<file path="src/rtl/instr_fetch_unit_if.sv">
// Instruction-fetch bus interface.
// Groups the core-side instruction handshake, the branch redirect inputs and
// the instruction-memory req/ack bus into one bundle.
//   master : the fetch unit (drives instr_*, mem_req, mem_addr, busy)
//   slave  : the environment, i.e. core plus memory (drives redirect*,
//            instr_ready, mem_ack, mem_rdata)
interface instr_fetch_unit_if #(
  parameter int ADDR_W = 32,
  parameter int DATA_W = 32
);
  logic              redirect;
  logic [ADDR_W-1:0] redirect_pc;
  logic              instr_ready;
  logic              instr_valid;
  logic [DATA_W-1:0] instr_out;
  logic [ADDR_W-1:0] instr_pc;
  logic              mem_req;
  logic [ADDR_W-1:0] mem_addr;
  logic              mem_ack;
  logic [DATA_W-1:0] mem_rdata;
  logic              busy;

  modport master (
    input  redirect, redirect_pc, instr_ready, mem_ack, mem_rdata,
    output instr_valid, instr_out, instr_pc, mem_req, mem_addr, busy
  );

  modport slave (
    output redirect, redirect_pc, instr_ready, mem_ack, mem_rdata,
    input  instr_valid, instr_out, instr_pc, mem_req, mem_addr, busy
  );
endinterface

</file>
<file path="src/rtl/instr_fetch_unit.sv">
// Instruction-fetch front end.
// Owns the fetch PC, issues one outstanding word read at a time to a
// variable-latency memory, buffers returned words in a DEPTH-entry prefetch
// FIFO and presents the head entry to the core. A redirect flushes the FIFO
// and re-steers fetching; an access already in flight is allowed to finish
// and its data is dropped.
// Ports:
//   clk   : system clock, rising edge
//   reset : asynchronous, active-low reset
//   bus   : instr_fetch_unit_if master modport (core + memory signals)
module instr_fetch_unit #(
  parameter int              ADDR_W   = 32,
  parameter int              DATA_W   = 32,
  parameter int              DEPTH    = 2,
  parameter logic [ADDR_W-1:0] RESET_PC = '0
) (
  input  logic                clk,
  input  logic                reset,
  instr_fetch_unit_if.master  bus
);

  localparam int PTR_W = $clog2(DEPTH);
  localparam int CNT_W = PTR_W + 1;
  localparam logic [CNT_W-1:0] FULL_CNT = CNT_W'(DEPTH);

  localparam logic [1:0] S_IDLE = 2'd0;
  localparam logic [1:0] S_WAIT = 2'd1;
  localparam logic [1:0] S_DROP = 2'd2;

  logic [1:0]        state_q, state_d;
  logic [ADDR_W-1:0] fetch_pc_q, fetch_pc_d;
  logic              mem_req_q, mem_req_d;
  logic [ADDR_W-1:0] mem_addr_q, mem_addr_d;
  logic [CNT_W-1:0]  count_q, count_d;
  logic [PTR_W-1:0]  rd_ptr_q, rd_ptr_d;
  logic [PTR_W-1:0]  wr_ptr_q, wr_ptr_d;

  logic [ADDR_W-1:0] fifo_pc_q   [DEPTH];
  logic [DATA_W-1:0] fifo_word_q [DEPTH];

  logic              push;
  logic              pop;
  logic              flush;
  logic              head_valid;
  logic [CNT_W-1:0]  count_after;
  logic [ADDR_W-1:0] next_addr;

  assign head_valid = (count_q != '0);
  assign next_addr  = mem_addr_q + ADDR_W'(4);

  // Fetch control. Redirect always wins: the FIFO is flushed and nothing is
  // pushed or popped that cycle. A request, once raised, is never withdrawn
  // before its ack, so a redirect during an access parks in S_DROP until the
  // stale word comes back.
  always_comb begin
    state_d     = state_q;
    fetch_pc_d  = fetch_pc_q;
    mem_req_d   = mem_req_q;
    mem_addr_d  = mem_addr_q;
    push        = 1'b0;
    flush       = 1'b0;
    pop         = head_valid && bus.instr_ready && !bus.redirect;
    count_after = count_q + CNT_W'(1) - CNT_W'(pop);

    case (state_q)
      S_IDLE: begin
        if (bus.redirect) begin
          flush      = 1'b1;
          fetch_pc_d = bus.redirect_pc;
        end else if (count_q < FULL_CNT) begin
          mem_req_d  = 1'b1;
          mem_addr_d = fetch_pc_q;
          state_d    = S_WAIT;
        end
      end
      S_WAIT: begin
        if (bus.redirect) begin
          flush      = 1'b1;
          fetch_pc_d = bus.redirect_pc;
          if (bus.mem_ack) begin
            mem_addr_d = bus.redirect_pc;
          end else begin
            state_d = S_DROP;
          end
        end else if (bus.mem_ack) begin
          push       = 1'b1;
          fetch_pc_d = next_addr;
          if (count_after < FULL_CNT) begin
            mem_addr_d = next_addr;
          end else begin
            mem_req_d = 1'b0;
            state_d   = S_IDLE;
          end
        end
      end
      S_DROP: begin
        if (bus.redirect) begin
          flush      = 1'b1;
          fetch_pc_d = bus.redirect_pc;
        end
        if (bus.mem_ack) begin
          mem_addr_d = bus.redirect ? bus.redirect_pc : fetch_pc_q;
          state_d    = S_WAIT;
        end
      end
      default: begin
        mem_req_d = 1'b0;
        state_d   = S_IDLE;
      end
    endcase

    if (flush) begin
      count_d  = '0;
      rd_ptr_d = '0;
      wr_ptr_d = '0;
    end else begin
      count_d  = count_q + CNT_W'(push) - CNT_W'(pop);
      rd_ptr_d = rd_ptr_q + PTR_W'(pop);
      wr_ptr_d = wr_ptr_q + PTR_W'(push);
    end
  end

  always_ff @(posedge clk or negedge reset) begin
    if (!reset) begin
      state_q    <= S_IDLE;
      fetch_pc_q <= RESET_PC;
      mem_req_q  <= 1'b0;
      mem_addr_q <= RESET_PC;
      count_q    <= '0;
      rd_ptr_q   <= '0;
      wr_ptr_q   <= '0;
    end else begin
      state_q    <= state_d;
      fetch_pc_q <= fetch_pc_d;
      mem_req_q  <= mem_req_d;
      mem_addr_q <= mem_addr_d;
      count_q    <= count_d;
      rd_ptr_q   <= rd_ptr_d;
      wr_ptr_q   <= wr_ptr_d;
    end
  end

  // Storage needs no reset: the head is only exposed while count is non-zero.
  always_ff @(posedge clk) begin
    if (push) begin
      fifo_pc_q[wr_ptr_q]   <= mem_addr_q;
      fifo_word_q[wr_ptr_q] <= bus.mem_rdata;
    end
  end

  // Head is gated so an empty FIFO presents zeros rather than stale entries.
  assign bus.instr_valid = head_valid;
  assign bus.instr_out   = head_valid ? fifo_word_q[rd_ptr_q] : '0;
  assign bus.instr_pc    = head_valid ? fifo_pc_q[rd_ptr_q] : '0;
  assign bus.mem_req     = mem_req_q;
  assign bus.mem_addr    = mem_addr_q;
  assign bus.busy        = (state_q != S_IDLE);

endmodule

</file>
<file path="src/flat_wrapper.sv">
// flat-port wrapper written by rule: the top's interface ports become plain ports
module instr_fetch_unit_flat 
#(
  parameter int              ADDR_W   = 32,
  parameter int              DATA_W   = 32,
  parameter int              DEPTH    = 2,
  parameter logic [ADDR_W-1:0] RESET_PC = '0
)
  (clk, reset, bus_redirect, bus_redirect_pc, bus_instr_ready, bus_mem_ack, bus_mem_rdata, bus_instr_valid, bus_instr_out, bus_instr_pc, bus_mem_req, bus_mem_addr, bus_busy);
  instr_fetch_unit_if #(.ADDR_W(ADDR_W), .DATA_W(DATA_W)) bus_i ();
  input  logic clk;
  input  logic reset;
  input wire logic [$bits(bus_i.redirect)-1:0] bus_redirect;
  input wire logic [$bits(bus_i.redirect_pc)-1:0] bus_redirect_pc;
  input wire logic [$bits(bus_i.instr_ready)-1:0] bus_instr_ready;
  input wire logic [$bits(bus_i.mem_ack)-1:0] bus_mem_ack;
  input wire logic [$bits(bus_i.mem_rdata)-1:0] bus_mem_rdata;
  output wire logic [$bits(bus_i.instr_valid)-1:0] bus_instr_valid;
  output wire logic [$bits(bus_i.instr_out)-1:0] bus_instr_out;
  output wire logic [$bits(bus_i.instr_pc)-1:0] bus_instr_pc;
  output wire logic [$bits(bus_i.mem_req)-1:0] bus_mem_req;
  output wire logic [$bits(bus_i.mem_addr)-1:0] bus_mem_addr;
  output wire logic [$bits(bus_i.busy)-1:0] bus_busy;
  assign bus_i.redirect = bus_redirect;
  assign bus_i.redirect_pc = bus_redirect_pc;
  assign bus_i.instr_ready = bus_instr_ready;
  assign bus_i.mem_ack = bus_mem_ack;
  assign bus_i.mem_rdata = bus_mem_rdata;
  assign bus_instr_valid = bus_i.instr_valid;
  assign bus_instr_out = bus_i.instr_out;
  assign bus_instr_pc = bus_i.instr_pc;
  assign bus_mem_req = bus_i.mem_req;
  assign bus_mem_addr = bus_i.mem_addr;
  assign bus_busy = bus_i.busy;
  instr_fetch_unit #(.ADDR_W(ADDR_W), .DATA_W(DATA_W), .DEPTH(DEPTH), .RESET_PC(RESET_PC)) u_core (.clk(clk), .reset(reset), .bus(bus_i));
endmodule
</file>
<file path="config.mk">
export PLATFORM = ihp-sg13g2
export DESIGN_NAME = instr_fetch_unit_flat
export DESIGN_NICKNAME = d
export VERILOG_FILES = /design/src/rtl/instr_fetch_unit_if.sv /design/src/rtl/instr_fetch_unit.sv /design/src/flat_wrapper.sv
export SDC_FILE = /design/constraint.sdc
export NUM_CORES = 1
export LEC_CHECK = 0
export CAP_MARGIN = 40
export CORE_MARGIN = 24
export CORE_UTILIZATION = 60
export DETAILED_ROUTE_END_ITERATION = 12
export DONT_BUFFER_PORTS = 1
export PLACE_DENSITY = 0.79
export SYNTH_ARGS = -nofsm -noshare
export SYNTH_HDL_FRONTEND = slang
export SYNTH_SLANG_ARGS = --single-unit
</file>
<file path="constraint.sdc">
create_clock -name clk -period 1.85 [get_ports clk]
set_clock_uncertainty 0.05 [all_clocks]
set_input_delay 0.185 -clock clk [delete_from_list [all_inputs] [get_ports clk]]
set_output_delay 0.185 -clock clk [all_outputs]
set_load 0.1 [all_outputs]
</file>
# Word level (Yosys, flattened, before mapping)
# Memory sizes are Yosys's and may differ from the RTL's.
# Index checks and enable logic that the tools add are counted.
# W data, S select, Z words.
# totals
ram_bits,128
register_bits,71
n_memories,2
elab_cells,83
out_inout_bits,99
inputBits,69
# op_classes
n_reduce_logical,14
addsub,7
n_eq_ne,12
n_bitwise,1
order_cmp,2
muxes,38
# mem_list
name,depth,word_bits,rd,rd_clocked_by_memory_dff,wr,line,source
u_core.fifo_pc_q,2,32,1,0,1,instr_fetch_unit.sv:38,logic [ADDR_W-1:0] fifo_pc_q [DEPTH];
u_core.fifo_word_q,2,32,1,0,1,instr_fetch_unit.sv:39,logic [DATA_W-1:0] fifo_word_q [DEPTH];
# op_table
cell,count
$mux W32,12
$pmux W32 S3,1
$pmux W32 S2,1
$add A32 B3 Y32 const B,1
$reduce_and A6 Y1,3
$mux W2,8
$mux W1,14
$ne A2 B2 Y1 const B,5
$ne A3 B3 Y1 const B,3
$pmux W2 S3,1
$reduce_bool A2 Y1,3
$lt A2 B2 Y1 const B,2
$sub A2 B1 Y2,2
$ne A3 B2 Y1 const B,1
$pmux W1 S3,1
$reduce_bool A3 Y1,1
$reduce_or A3 Y1,1
$add A1 B1 Y1,2
$add A2 B1 Y2,1
$add A2 B1 Y2 const B,1
$eq A2 B1 Y1 const B,1
$eq A2 B2 Y1 const B,1
$logic_and A1 B1 Y1,2
$logic_not A2 Y1,1
5 further kinds,5

# Longest topological paths before layout
# Gate-level depths: netlist (run 1).
# logic_depth
word_depth,9
depth_mapped,10

# Worst setup path before layout (run 1)
# Ideal clock, no wire load.
# synth_timing
kind,reg2reg
startpoint,register u_core.mem_addr_q[4] (netlist: u_core.bus.mem_addr[4])
endpoint,register u_core.mem_addr_q[24] (netlist: u_core.bus.mem_addr[24])
slack_ns,0.008
setup_ns,0.128
path_stages_with_launch,9
period_less_slack_ns,1.842
t_arrival_ns,1.664
path_buffers,3
cell_sequence,dfrbpq_1 > buf_4 > and4_1 > buf_4 > nand4_1 > buf_4 > nor3_1 > mux2_1 > o21ai_1
# synth_via
elab_chain_len,5
# synth_lines
item,line,source
from (decl),instr_fetch_unit.sv:33,"logic [ADDR_W-1:0] mem_addr_q, mem_addr_d;"
from (signal assigned),instr_fetch_unit.sv:136,mem_addr_q <= mem_addr_d;
$add A32 B3 Y32,instr_fetch_unit.sv:49,assign next_addr = mem_addr_q + ADDR_W'(4);
$mux W32,instr_fetch_unit.sv:88,if (count_after < FULL_CNT) begin
$mux W32,instr_fetch_unit.sv:85,end else if (bus.mem_ack) begin
$mux W32,instr_fetch_unit.sv:77,if (bus.redirect) begin
$pmux W32 S3,instr_fetch_unit.sv:65,case (state_q)
# Every way passes these cells. The select of a mux whose other input is x is not followed.
# A chain may end at the register's enable or synchronous reset.

# Worst setup path after layout (run 1)
# layout_timing
startpoint,register u_core.mem_addr_q[4] (netlist: u_core.bus.mem_addr[4])
endpoint,register u_core.fetch_pc_q[5]
# layout_via
elab_chain_len,4
# layout_lines
item,line,source
$add A32 B3 Y32,instr_fetch_unit.sv:49,
$mux W32,instr_fetch_unit.sv:85,
$mux W32,instr_fetch_unit.sv:77,
$pmux W32 S2,instr_fetch_unit.sv:65,
to (signal assigned),instr_fetch_unit.sv:134,fetch_pc_q <= fetch_pc_d;
to (decl),instr_fetch_unit.sv:31,"logic [ADDR_W-1:0] fetch_pc_q, fetch_pc_d;"
# Every way passes these cells. The select of a mux whose other input is x is not followed.

==> flow_summary_export.csv, run 1 <==
group,metric,value,unit
route,vias,10700,
floorplan,taps,0,
clock_network,clock_sinks,199,
place,dp_hpwl,36800,µm
setup_path,cp_max_fo,6,
route,ant_nets,0,
clock_network,cts_buffer_depth,3,
floorplan,fp-row-count,48,
floorplan,core_area,0.0340,mm²
place,place_inst,1531,
synthesis,synth_compound_area_frac,0.156,
clock_network,clk_latency,0.38,ns
sta,setup_viol,0,
power,cellLeakagePower,710,nW
finish,area_growth,21.4,%
setup_path,criticalPathCategory,"reg -> reg",
sta,tns,0,ns
finish,nets,1717,
clock_network,htree_levels,5,
synthesis,syn-cell-area,0.0211,mm²
synthesis,synth_xor_xnor_area_share,0.0145,
finish,antenna_cells,0,
setup_path,crit_path_cell_trace,"buf_1 > nand3_1 > xor2_1 > nor2_1 > a21oi_1 > dlygate4sd3_1 > o21ai_1",
floorplan,dieWidth,235,µm
sta,slew_viol_final,0,
sta,holdWs,-0.00773,ns
status,status,"finished with violations",
grt,first_global_vias,10600,
setup_path,critPathTopFamily,"buffers and inverters",
synthesis,ys_seq_area_frac,0.463,
clock_network,cts-buffers-inserted,49,
route,drtIter0Drc,754,
sta,period_share,0.961,
floorplan,ios,168,
route,wl_per_cell,30.4,µm
route,vias_per_cell,6.48,
setup_path,path_buf_inv,2,
sta,tightest_slew,0.872,ns
hold_path,hold_path_class,"in -> reg",
grt,grt_max_degree,110,
finish,final_cells,1653,
finish,layout-drive-gt1-share,0.0907,
place,globalplace.congestion,0.569,
sta,slew_headroom,0.652,
grt,grt_overflow,0,
synthesis,ys_types,36,
synthesis,synthCells,1301,
floorplan,start_util,0.620,
sta,drv_fanout,3,
power,power.density,771,mW/mm²
clock_network,clkSlewWorstSetupHoldPaths,0.04,ns
setup_path,worstPathArrival,1.97,ns
synthesis,synth_comb_area_leader,"simple AND/OR/NAND/NOR gates",
clock_network,cts_tree,"built",
setup_path,critPathRequiredTime,2.04,ns
synthesis,syn_area_per_cell,16.2,µm²
synthesis,synth_seq_cells,199,
synthesis,ys.flop_type,"dfrbpq_1",
sta,rsz0062_at_grt,"no",
route,wl,50300,µm
synthesis,ys_warn_count,1,
synthesis,synthMuxAreaShare,0.121,
setup_path,cpPeakStageDelay,0.45,ns
grt,grtUsageTotal,0.119,
place,port_buffers,0,
sta,fmax,0.563,GHz
floorplan,die_h,235,µm
sta,hold_viol,2,
route,first_pass_iters,5,
clock_network,cts-root-buf,"buf_8",
route,drc_errors,0,
power,ir_worst_vdd,13.9,mV
grt,antenna_found_initial,0,
synthesis,synth_simple_gate_area_share,0.176,
setup_path,start_kind,"flop",
floorplan,die_area,0.0554,mm²
grt,grt_pass1_wl,76000,µm
status,failed_checks,"negative hold slack, max-fanout violations",
setup_path,cp-end-kind,"flop",
flow_run,max_cap_viol_count,0,
sta,min_period,1.78,ns
setup_path,crit_slowest_cell,"buf_1",
path summary, 6_finish.rpt:
check	start	endpoint	slack (ns)	cells after the start
min in group asynchronous	reset	u_core.bus.mem_addr[27]$_DFFE_PN0P_	1.01	1
max in group asynchronous	reset	u_core.bus.mem_addr[17]$_DFFE_PN0P_	0.58	2
setup reg to reg	u_core.bus.mem_addr[4]$_DFFE_PN0P_	u_core.fetch_pc_q[5]$_DFFE_PN0P_	0.07	7
hold reg to reg	u_core.fifo_pc_q[1][13]$_DFFE_PP_	u_core.fifo_pc_q[1][13]$_DFFE_PP_	0.23	2
setup / recovery	u_core.bus.mem_addr[4]$_DFFE_PN0P_	u_core.fetch_pc_q[5]$_DFFE_PN0P_	0.07	7
hold / removal	bus_redirect	u_core.fetch_pc_q[31]$_DFFE_PN0P_	-0.008	4
worst register-to-register path, stage by stage (launching register included):
cell and delay (ns):
dfrbpq_1 0.21, buf_1 0.45, nand3_1 0.19, xor2_1 0.15, nor2_1 0.09, a21oi_1 0.05, dlygate4sd3_1 0.39, o21ai_1 0.08
state kept, by name, indices dropped and copies added, names as in the netlist:
register             count
u_core.fetch_pc_q       32
u_core.rd_ptr_q          1
u_core.bus.mem_req       1
u_core.fifo_pc_q        64
u_core.wr_ptr_q          1
u_core.state_q           2
u_core.count_q           2
u_core.bus.mem_addr     32
u_core.fifo_word_q      64
what timing repair did:
item	4_1_cts	5_1_grt
endpoints found under the hold margin	171	46
setup endpoints to repair	0	6
resized for setup	0	5
setup buffers	0	0
hold buffers	63	3
cells in the mapped netlist (23+ instances only):
master	count	share of area
inv_1	47	0.012
mux2_1	138	0.12
buf_1	75	0.026
nand3_1	32	0.014
nand2b_1	93	0.040
dfrbpq_1	199	0.46
nand4_1	23	0.012
a221oi_1	28	0.019
buf_2	45	0.019
a21oi_1	132	0.057
nand2_1	151	0.052
o21ai_1	112	0.048
nor2_1	45	0.016
a22oi_1	36	0.019
power by group:
part	internal [W]	total (W)	switching, W
Sequential	0.00854	0.00944	0.000902
Clock	0.00258	0.00394	0.00136
Combinational	0.00214	0.00635	0.00422
Total	0.0133	0.0197	0.00648
metrics by stage:
step | total power [W] | worst slack (ns) | area, µm² | utilization
floorplan | 0.0142 | 0.00824 | 22000 | -
global placement | 0.0154 | 0.261 | 22900 | 0.675
detailed placement | 0.0156 | 0.170 | 22900 | 0.675
CTS | 0.0196 | 0.0914 | 25500 | 0.751
global route | 0.0205 | 0.0000642 | 25600 | 0.753
finish | 0.0197 | 0.0727 | 25600 | 0.753
routing by layer:
layer | GRT usage | wire length [µm] | up-vias
Metal3 | 0.188 | 22600 | 450
Metal1 | - | - | 5242
Metal2 | 0.294 | 24800 | 5021
Metal4 | 0.00490 | 2910 | 2
Metal5 | 0 | 3 | -
cells by family (layout without fill, tap and decap cells):
family,count (synthesis),after routing
DFF,199,199
muxes,140,140
and+or+nand+nor,429,429
xor gates and xnor gates,21,21
AOI/OAI and AO/OA,330,330
buffers and inverters,181,406
other,1,128
layout by cell type (no fill, tap or decap), types with 14 or more instances in the layout:
cell type,count
nor3_1,22
nand2b_1,92
xnor2_1,16
dlygate4sd3_1,65
inv_1,53
a22oi_1,36
nand2_1,151
a21o_1,22
buf_8,42
tiehi,128
mux2_1,138
nor2_1,45
buf_1,147
nand3_1,32
nand4_1,23
a221oi_1,28
buf_2,58
and2_1,14
dfrbpq_1,198
o21ai_1,112
buf_4,23
a21oi_1,132
buf_16,17
area by class of cell:
| type | count | area [µm²] |
|---|---|---|
| inverter | 47 | 258 |
| fill | 1449 | 8380 |
| multi-input combinational | 920 | 9860 |
| clock buffer | 49 | 1500 |
| clock inverter | 7 | 38.1 |
| tie | 128 | 929 |
| timing repair buffer | 303 | 3250 |
| sequential | 199 | 9750 |
Power figures use the tool's default switching activity.
==> inputs of run 2 (changes only) <==
--- a/config.mk
+++ b/config.mk
@@ -7,10 +7,9 @@
 export LEC_CHECK = 0
 export CAP_MARGIN = 40
 export CORE_MARGIN = 24
-export CORE_UTILIZATION = 60
+export CORE_UTILIZATION = 42
 export DETAILED_ROUTE_END_ITERATION = 12
 export DONT_BUFFER_PORTS = 1
-export PLACE_DENSITY = 0.79
 export SYNTH_ARGS = -nofsm -noshare
 export SYNTH_HDL_FRONTEND = slang
 export SYNTH_SLANG_ARGS = --single-unit
==> run 2 against run 1 <==
  * Critical path type is now reg -> out
  * Via count is 3.9% lower
  * The flow still finishes with violations (negative hold slack, max-fanout violations)
  * Combinational power is 0.9% lower
  * Cell area is 0.17% lower
  * Largest cell class unchanged
  * Die area is 33% higher
  * Highest routed layer is now Metal4
  * Non-clock buffer count is 5 higher
  * Sequential power hardly changed
  * Largest power group unchanged
  * Routed wire length is 3.4% higher
==> flow_summary_export.csv, run 2 (synthesis results as in run 1) <==
group,metric,value,unit
flow_run,max_cap_viol_count,0,
setup_path,cp_common_cell,"buf_1",
floorplan,taps,0,
setup_path,path_buf_inv,4,
clock_network,cts_buffer_depth,3,
grt,grt_pass1_wl,76200,µm
power,cellLeakagePower,1640,nW
finish,final_common_cell,"dfrbpq_1",
clock_network,clock_sinks,199,
finish,nets,1722,
route,wl,52000,µm
sta,drv_fanout,4,
clock_network,clkSlewWorstSetupHoldPaths,0.03,ns
setup_path,worstPathArrival,1.50,ns
place,place_inst,1538,
finish,fin_util,0.521,
sta,min_period,1.74,ns
finish,seqCellArea,0.00975,mm²
floorplan,ios,168,
finish,final_cell_mix,"199 x dfrbpq_1, 151 x nand2_1, 138 x mux2_1, 133 x buf_1, 132 x a21oi_1",
floorplan,core_area,0.0490,mm²
floorplan,dieWidth,272,µm
grt,antenna_found_initial,0,
route,drc_errors,0,
finish,nFillCells,2744,
grt,grt_overflow,0,
clock_network,cts_tree,"built",
place,globalplace.congestion,0.513,
grt,grtUsageTotal,0.0895,
setup_path,crit_path_cell_trace,"buf_1 > inv_1 > buf_1 > nand2_1 > buf_2",
setup_path,crit_slowest_cell,"dfrbpq_1",
clock_network,htree_levels,5,
floorplan,die_area,0.0740,mm²
grt,first_global_vias,10500,
setup_path,start_kind,"flop",
finish,final_cells,1658,
setup_path,cpPeakStageDelay,0.26,ns
setup_path,critPathTopFamily,"buffers and inverters",
power,power.density,770,mW/mm²
route,first_pass_iters,5,
setup_path,r2r-start,"u_core.bus.mem_addr[5]$_DFFE_PN0P_",
setup_path,rr_worst_depth,6,
finish,reg.largest.list,"u_core.fifo_pc_q (64), u_core.fifo_word_q (64)",
sta,fmax,0.575,GHz
status,status,"finished with violations",
clock_network,cts_setup_buffers,0,
finish,layout-drive-gt1-share,0.101,
setup_path,cp_max_fo,8,
clock_network,clk_latency,0.38,ns
clock_network,cts-root-buf,"buf_8",
route,vias_per_cell,6.21,
setup_path,r2r_end,"u_core.fetch_pc_q[5]$_DFFE_PN0P_",
sta,setup_viol,0,
route,ant_nets,0,
grt,grt_max_degree,108,
clock_network,cts-buffers-inserted,49,
power,ir_worst_vdd,10.8,mV
finish,antenna_cells,0,
sta,slew_headroom,0.702,
sta,tns,0,ns
setup_path,critPathRequiredTime,1.62,ns
status,failed_checks,"negative hold slack, max-fanout violations",
place,port_buffers,0,
sta,slew_viol_final,0,
finish,area_growth,21.2,%
sta,holdWs,-0.0235,ns
sta,hold_viol,36,
route,vias,10300,
floorplan,die_h,272,µm
setup_path,reg2reg_slack,0.17,ns
setup_path,cp.depth,5,
sta,period_share,0.940,
route,drtIter0Drc,564,
sta,tightest_slew,0.746,ns
power,finalPower,0.0197,W
place,dp_hpwl,38900,µm
floorplan,start_util,0.430,
hold_path,hold_path_class,"in -> async",
finish,multiInputGateArea,0.00985,mm²
floorplan,fp-row-count,58,
setup_path,cp-end-kind,"output pin",
setup_path,criticalPathCategory,"reg -> out",
sta,rsz0062_at_grt,"no",
route,wl_per_cell,31.4,µm
## run 2: worst reg2reg max path: cells and delay by family (launching register included)
| family | cells | stage delay [ns] |
|---|---|---|
| AO/OA/AOI/OAI | 2 | 0.15 |
| XOR/XNOR | 1 | 0.24 |
| buffers and inverters | 2 | 0.82 |
| flip-flops | 1 | 0.20 |
| AND/OR/NAND/NOR | 1 | 0.09 |
## run 2: metrics by stage
| stage | area, µm² | worst slack (ns) |
|---|---|---|
| detailed placement | 22900 | 0.127 |
| global route | 25500 | 0.0181 |
| finish | 25500 | 0.110 |
| floorplan | 22000 | 0.00824 |
| global placement | 22900 | 0.136 |
| CTS | 25400 | 0.0303 |
## run 2: metal layers
layer | global-route usage | wire length [µm] | up-vias
Metal5 | 0 | 0 | -
Metal2 | 0.204 | 25100 | 4737
Metal3 | 0.155 | 24700 | 307
Metal4 | 0.00339 | 2220 | 0
Metal1 | - | - | 5253
## run 2: worst max path at each step
stage | startpoint | endpoint | slack, ns
6_report | u_core.state_q[0]$_DFFE_PN0P_ | bus_busy | 0.11
5_1_grt | u_core.state_q[0]$_DFFE_PN0P_ | bus_busy | 0.02
4_1_cts | u_core.state_q[1]$_DFFE_PN0P_ | bus_busy | 0.03
3_5_place_dp | u_core.state_q[1]$_DFFE_PN0P_ | u_core.bus.mem_addr[24]$_DFFE_PN0P_ | 0.13
3_3_place_gp | u_core.state_q[1]$_DFFE_PN0P_ | u_core.bus.mem_addr[22]$_DFFE_PN0P_ | 0.14
2_1_floorplan | u_core.bus.mem_addr[4]$_DFFE_PN0P_ | u_core.bus.mem_addr[24]$_DFFE_PN0P_ | 0.008
## run 2: final cells by class
class                   instances  area share
clock buffers                  49      0.0589
tie cells                     128      0.0364
repair buffers                308       0.126
flip-flops and latches        199       0.382
multi-input cells             920       0.386
inverters                      47      0.0100
clock inverters                 7     0.00149
## run 2: what timing repair did
item,in CTS,in global routing
resized for setup,1,5
hold endpoints to repair,160,23
setup endpoints to repair,1,9
hold buffers,59,5
## run 2: power breakdown
| part | internal [W] | switching [W] |
|---|---|---|
| sequential | 0.00854 | 0.000910 |
| clock | 0.00258 | 0.00135 |
| combinational | 0.00211 | 0.00418 |
| total | 0.0132 | 0.00644 |
==> inputs of run 3 (changes only) <==
--- a/config.mk
+++ b/config.mk
@@ -6,6 +6,7 @@
 export NUM_CORES = 1
 export LEC_CHECK = 0
 export CAP_MARGIN = 40
+export CORE_ASPECT_RATIO = 0.7
 export CORE_MARGIN = 24
 export CORE_UTILIZATION = 42
 export DETAILED_ROUTE_END_ITERATION = 12
==> run 3 against run 2 <==
  * The flow still finishes with violations (negative hold slack, max-fanout violations)
  * Clock-buffer cell count did not move
  * Maximum frequency down 1.1%
  * Via count grew 0.30%
  * Setup slack worse by 0.020 ns
  * Core utilization grew 0.16 points
  * Power grew 0.14%
  * Critical path type is now reg -> reg
  * Largest cell class unchanged
==> flow_summary_export.csv, run 3 (synthesis results as in run 1) <==
group,metric,value,unit
sta,setup_viol,0,
grt,grt_pass1_wl,78300,µm
status,failed_checks,"negative hold slack, max-fanout violations",
finish,area_growth,20.3,%
floorplan,fp-row-count,48,
finish,nets,1722,
sta,min_period,1.76,ns
route,drc_errors,0,
clock_network,cts-buffers-inserted,49,
clock_network,cts_tree,"built",
sta,tns,0,ns
status,status,"finished with violations",
place,post-place-ws,0.146,ns
floorplan,taps,0,
sta,fmax,0.568,GHz
floorplan,start_util,0.434,
route,vias_per_cell,6.23,
floorplan,ios,168,
clock_network,clk_latency,0.38,ns
place,dp_hpwl,39400,µm
setup_path,cp-end-kind,"flop",
place,globalplace.congestion,0.512,
sta,rsz0062_at_grt,"no",
clock_network,clock_sinks,199,
clock_network,clkSlewWorstSetupHoldPaths,0.03,ns
setup_path,critPathRequiredTime,2.05,ns
route,first_pass_iters,4,
power,power.density,778,mW/mm²
setup_path,start_kind,"flop",
hold_path,hold_path_class,"in -> reg",
clock_network,cts-root-buf,"buf_8",
finish,final_cell_mix,"198 x dfrbpq_1, 151 x nand2_1, 146 x buf_1, 138 x mux2_1, 132 x a21oi_1",
finish,layout-drive-gt1-share,0.0935,
route,ant_nets,0,
route,drtIter0Drc,562,
sta,setup_slack,0.0902,ns
setup_path,cp_max_fo,6,
setup_path,criticalPathCategory,"reg -> reg",
sta,hold_viol,2,
floorplan,core_area,0.0485,mm²
route,vias,10300,
power,cellLeakagePower,1600,nW
clock_network,htree_levels,5,
floorplan,dieWidth,316,µm
clock_network,cts_buffer_depth,3,
floorplan,die_h,235,µm
sta,drv_fanout,4,
power,ir_worst_vdd,11.2,mV
flow_run,max_cap_viol_count,0,
route,wl_per_cell,31.9,µm
sta,tightest_slew,0.919,ns
place,port_buffers,0,
grt,grt_overflow,0,
sta,slew_viol_final,0,
route,wl,52800,µm
finish,antenna_cells,0,
sta,holdWs,-0.0212,ns
sta,slew_headroom,0.633,
floorplan,die_area,0.0743,mm²
grt,antenna_found_initial,0,
grt,first_global_vias,10600,
finish,final_common_cell,"dfrbpq_1",
finish,reg.largest.list,"u_core.fifo_pc_q (64), u_core.fifo_word_q (64)",
grt,grt_max_degree,112,
power,finalPower,0.0197,W
grt,grtUsageTotal,0.0915,
setup_path,worstPathArrival,1.96,ns
sta,period_share,0.951,
[run 3: timing repair]
| action | in CTS | in global routing |
|---|---|---|
| hold buffers | 60 | 4 |
| resized for setup | 3 | 5 |
| pin swaps | 0 | 1 |
| setup buffers | 0 | 2 |
| hold endpoints to repair | 160 | 25 |
| endpoints found under the setup margin | 18 | 25 |
[run 3: per-layer routing]
layer   up-vias  GRT usage  wire (µm)
Metal3      213      0.170      27100
Metal1     5254          -          -
Metal4        5   0.000288       1040
Metal2     4856      0.197      24700
Metal5        -          0         30
[run 3: final timing paths]
kind                                                    start                                  end  slack (ns)  cells past startpoint
max in group asynchronous                               reset    u_core.fetch_pc_q[13]$_DFFE_PN0P_        0.66                      1
min in group asynchronous                               reset   u_core.bus.mem_addr[3]$_DFFE_PN0P_        0.79                      1
setup / recovery           u_core.bus.mem_addr[4]$_DFFE_PN0P_     u_core.fetch_pc_q[5]$_DFFE_PN0P_        0.09                      7
hold reg to reg             u_core.fifo_pc_q[1][29]$_DFFE_PP_    u_core.fifo_pc_q[1][29]$_DFFE_PP_        0.24                      2
hold / removal                                   bus_redirect  u_core.bus.mem_addr[23]$_DFFE_PN0P_       -0.02                      2
setup reg to reg           u_core.bus.mem_addr[4]$_DFFE_PN0P_     u_core.fetch_pc_q[5]$_DFFE_PN0P_        0.09                      7
[run 3: area by class of cell]
| type | instances | area (µm²) |
|---|---|---|
| inverter | 47 | 256 |
| tie | 128 | 929 |
| fill | 2741 | 23200 |
| sequential | 199 | 9750 |
| timing repair buffer | 308 | 3010 |
| clock buffer | 49 | 1500 |
| multi-input combinational | 920 | 9850 |
| clock inverter | 7 | 38.1 |
[run 3: power by group]
group / internal (W) / total [W] / switching [W]
Sequential: 0.00854 / 0.00941 / 0.000869
Clock: 0.00258 / 0.00395 / 0.00137
Combinational: 0.00208 / 0.00635 / 0.00427
Total: 0.0132 / 0.0197 / 0.00650
[run 3: metrics by stage]
stage,cells,hold slack [ns],utilization,area (µm²)
after CTS,1652,-0.0770,0.520,25200
after global routing,1658,0.00868,0.522,25300
after floorplan,1428,0.213,-,22000
final,1658,-0.0212,0.522,25300
after detailed placement,1536,0.211,0.468,22700
after global placement,1536,0.209,0.468,22700
[run 3: critical path: stages, from the launching register on]
cell and delay (ns):
dfrbpq_1 0.19, buf_1 0.46, nand3_1 0.19, xor2_1 0.14, nor2_1 0.09, a21oi_1 0.04, dlygate4sd3_1 0.39, o21ai_1 0.07
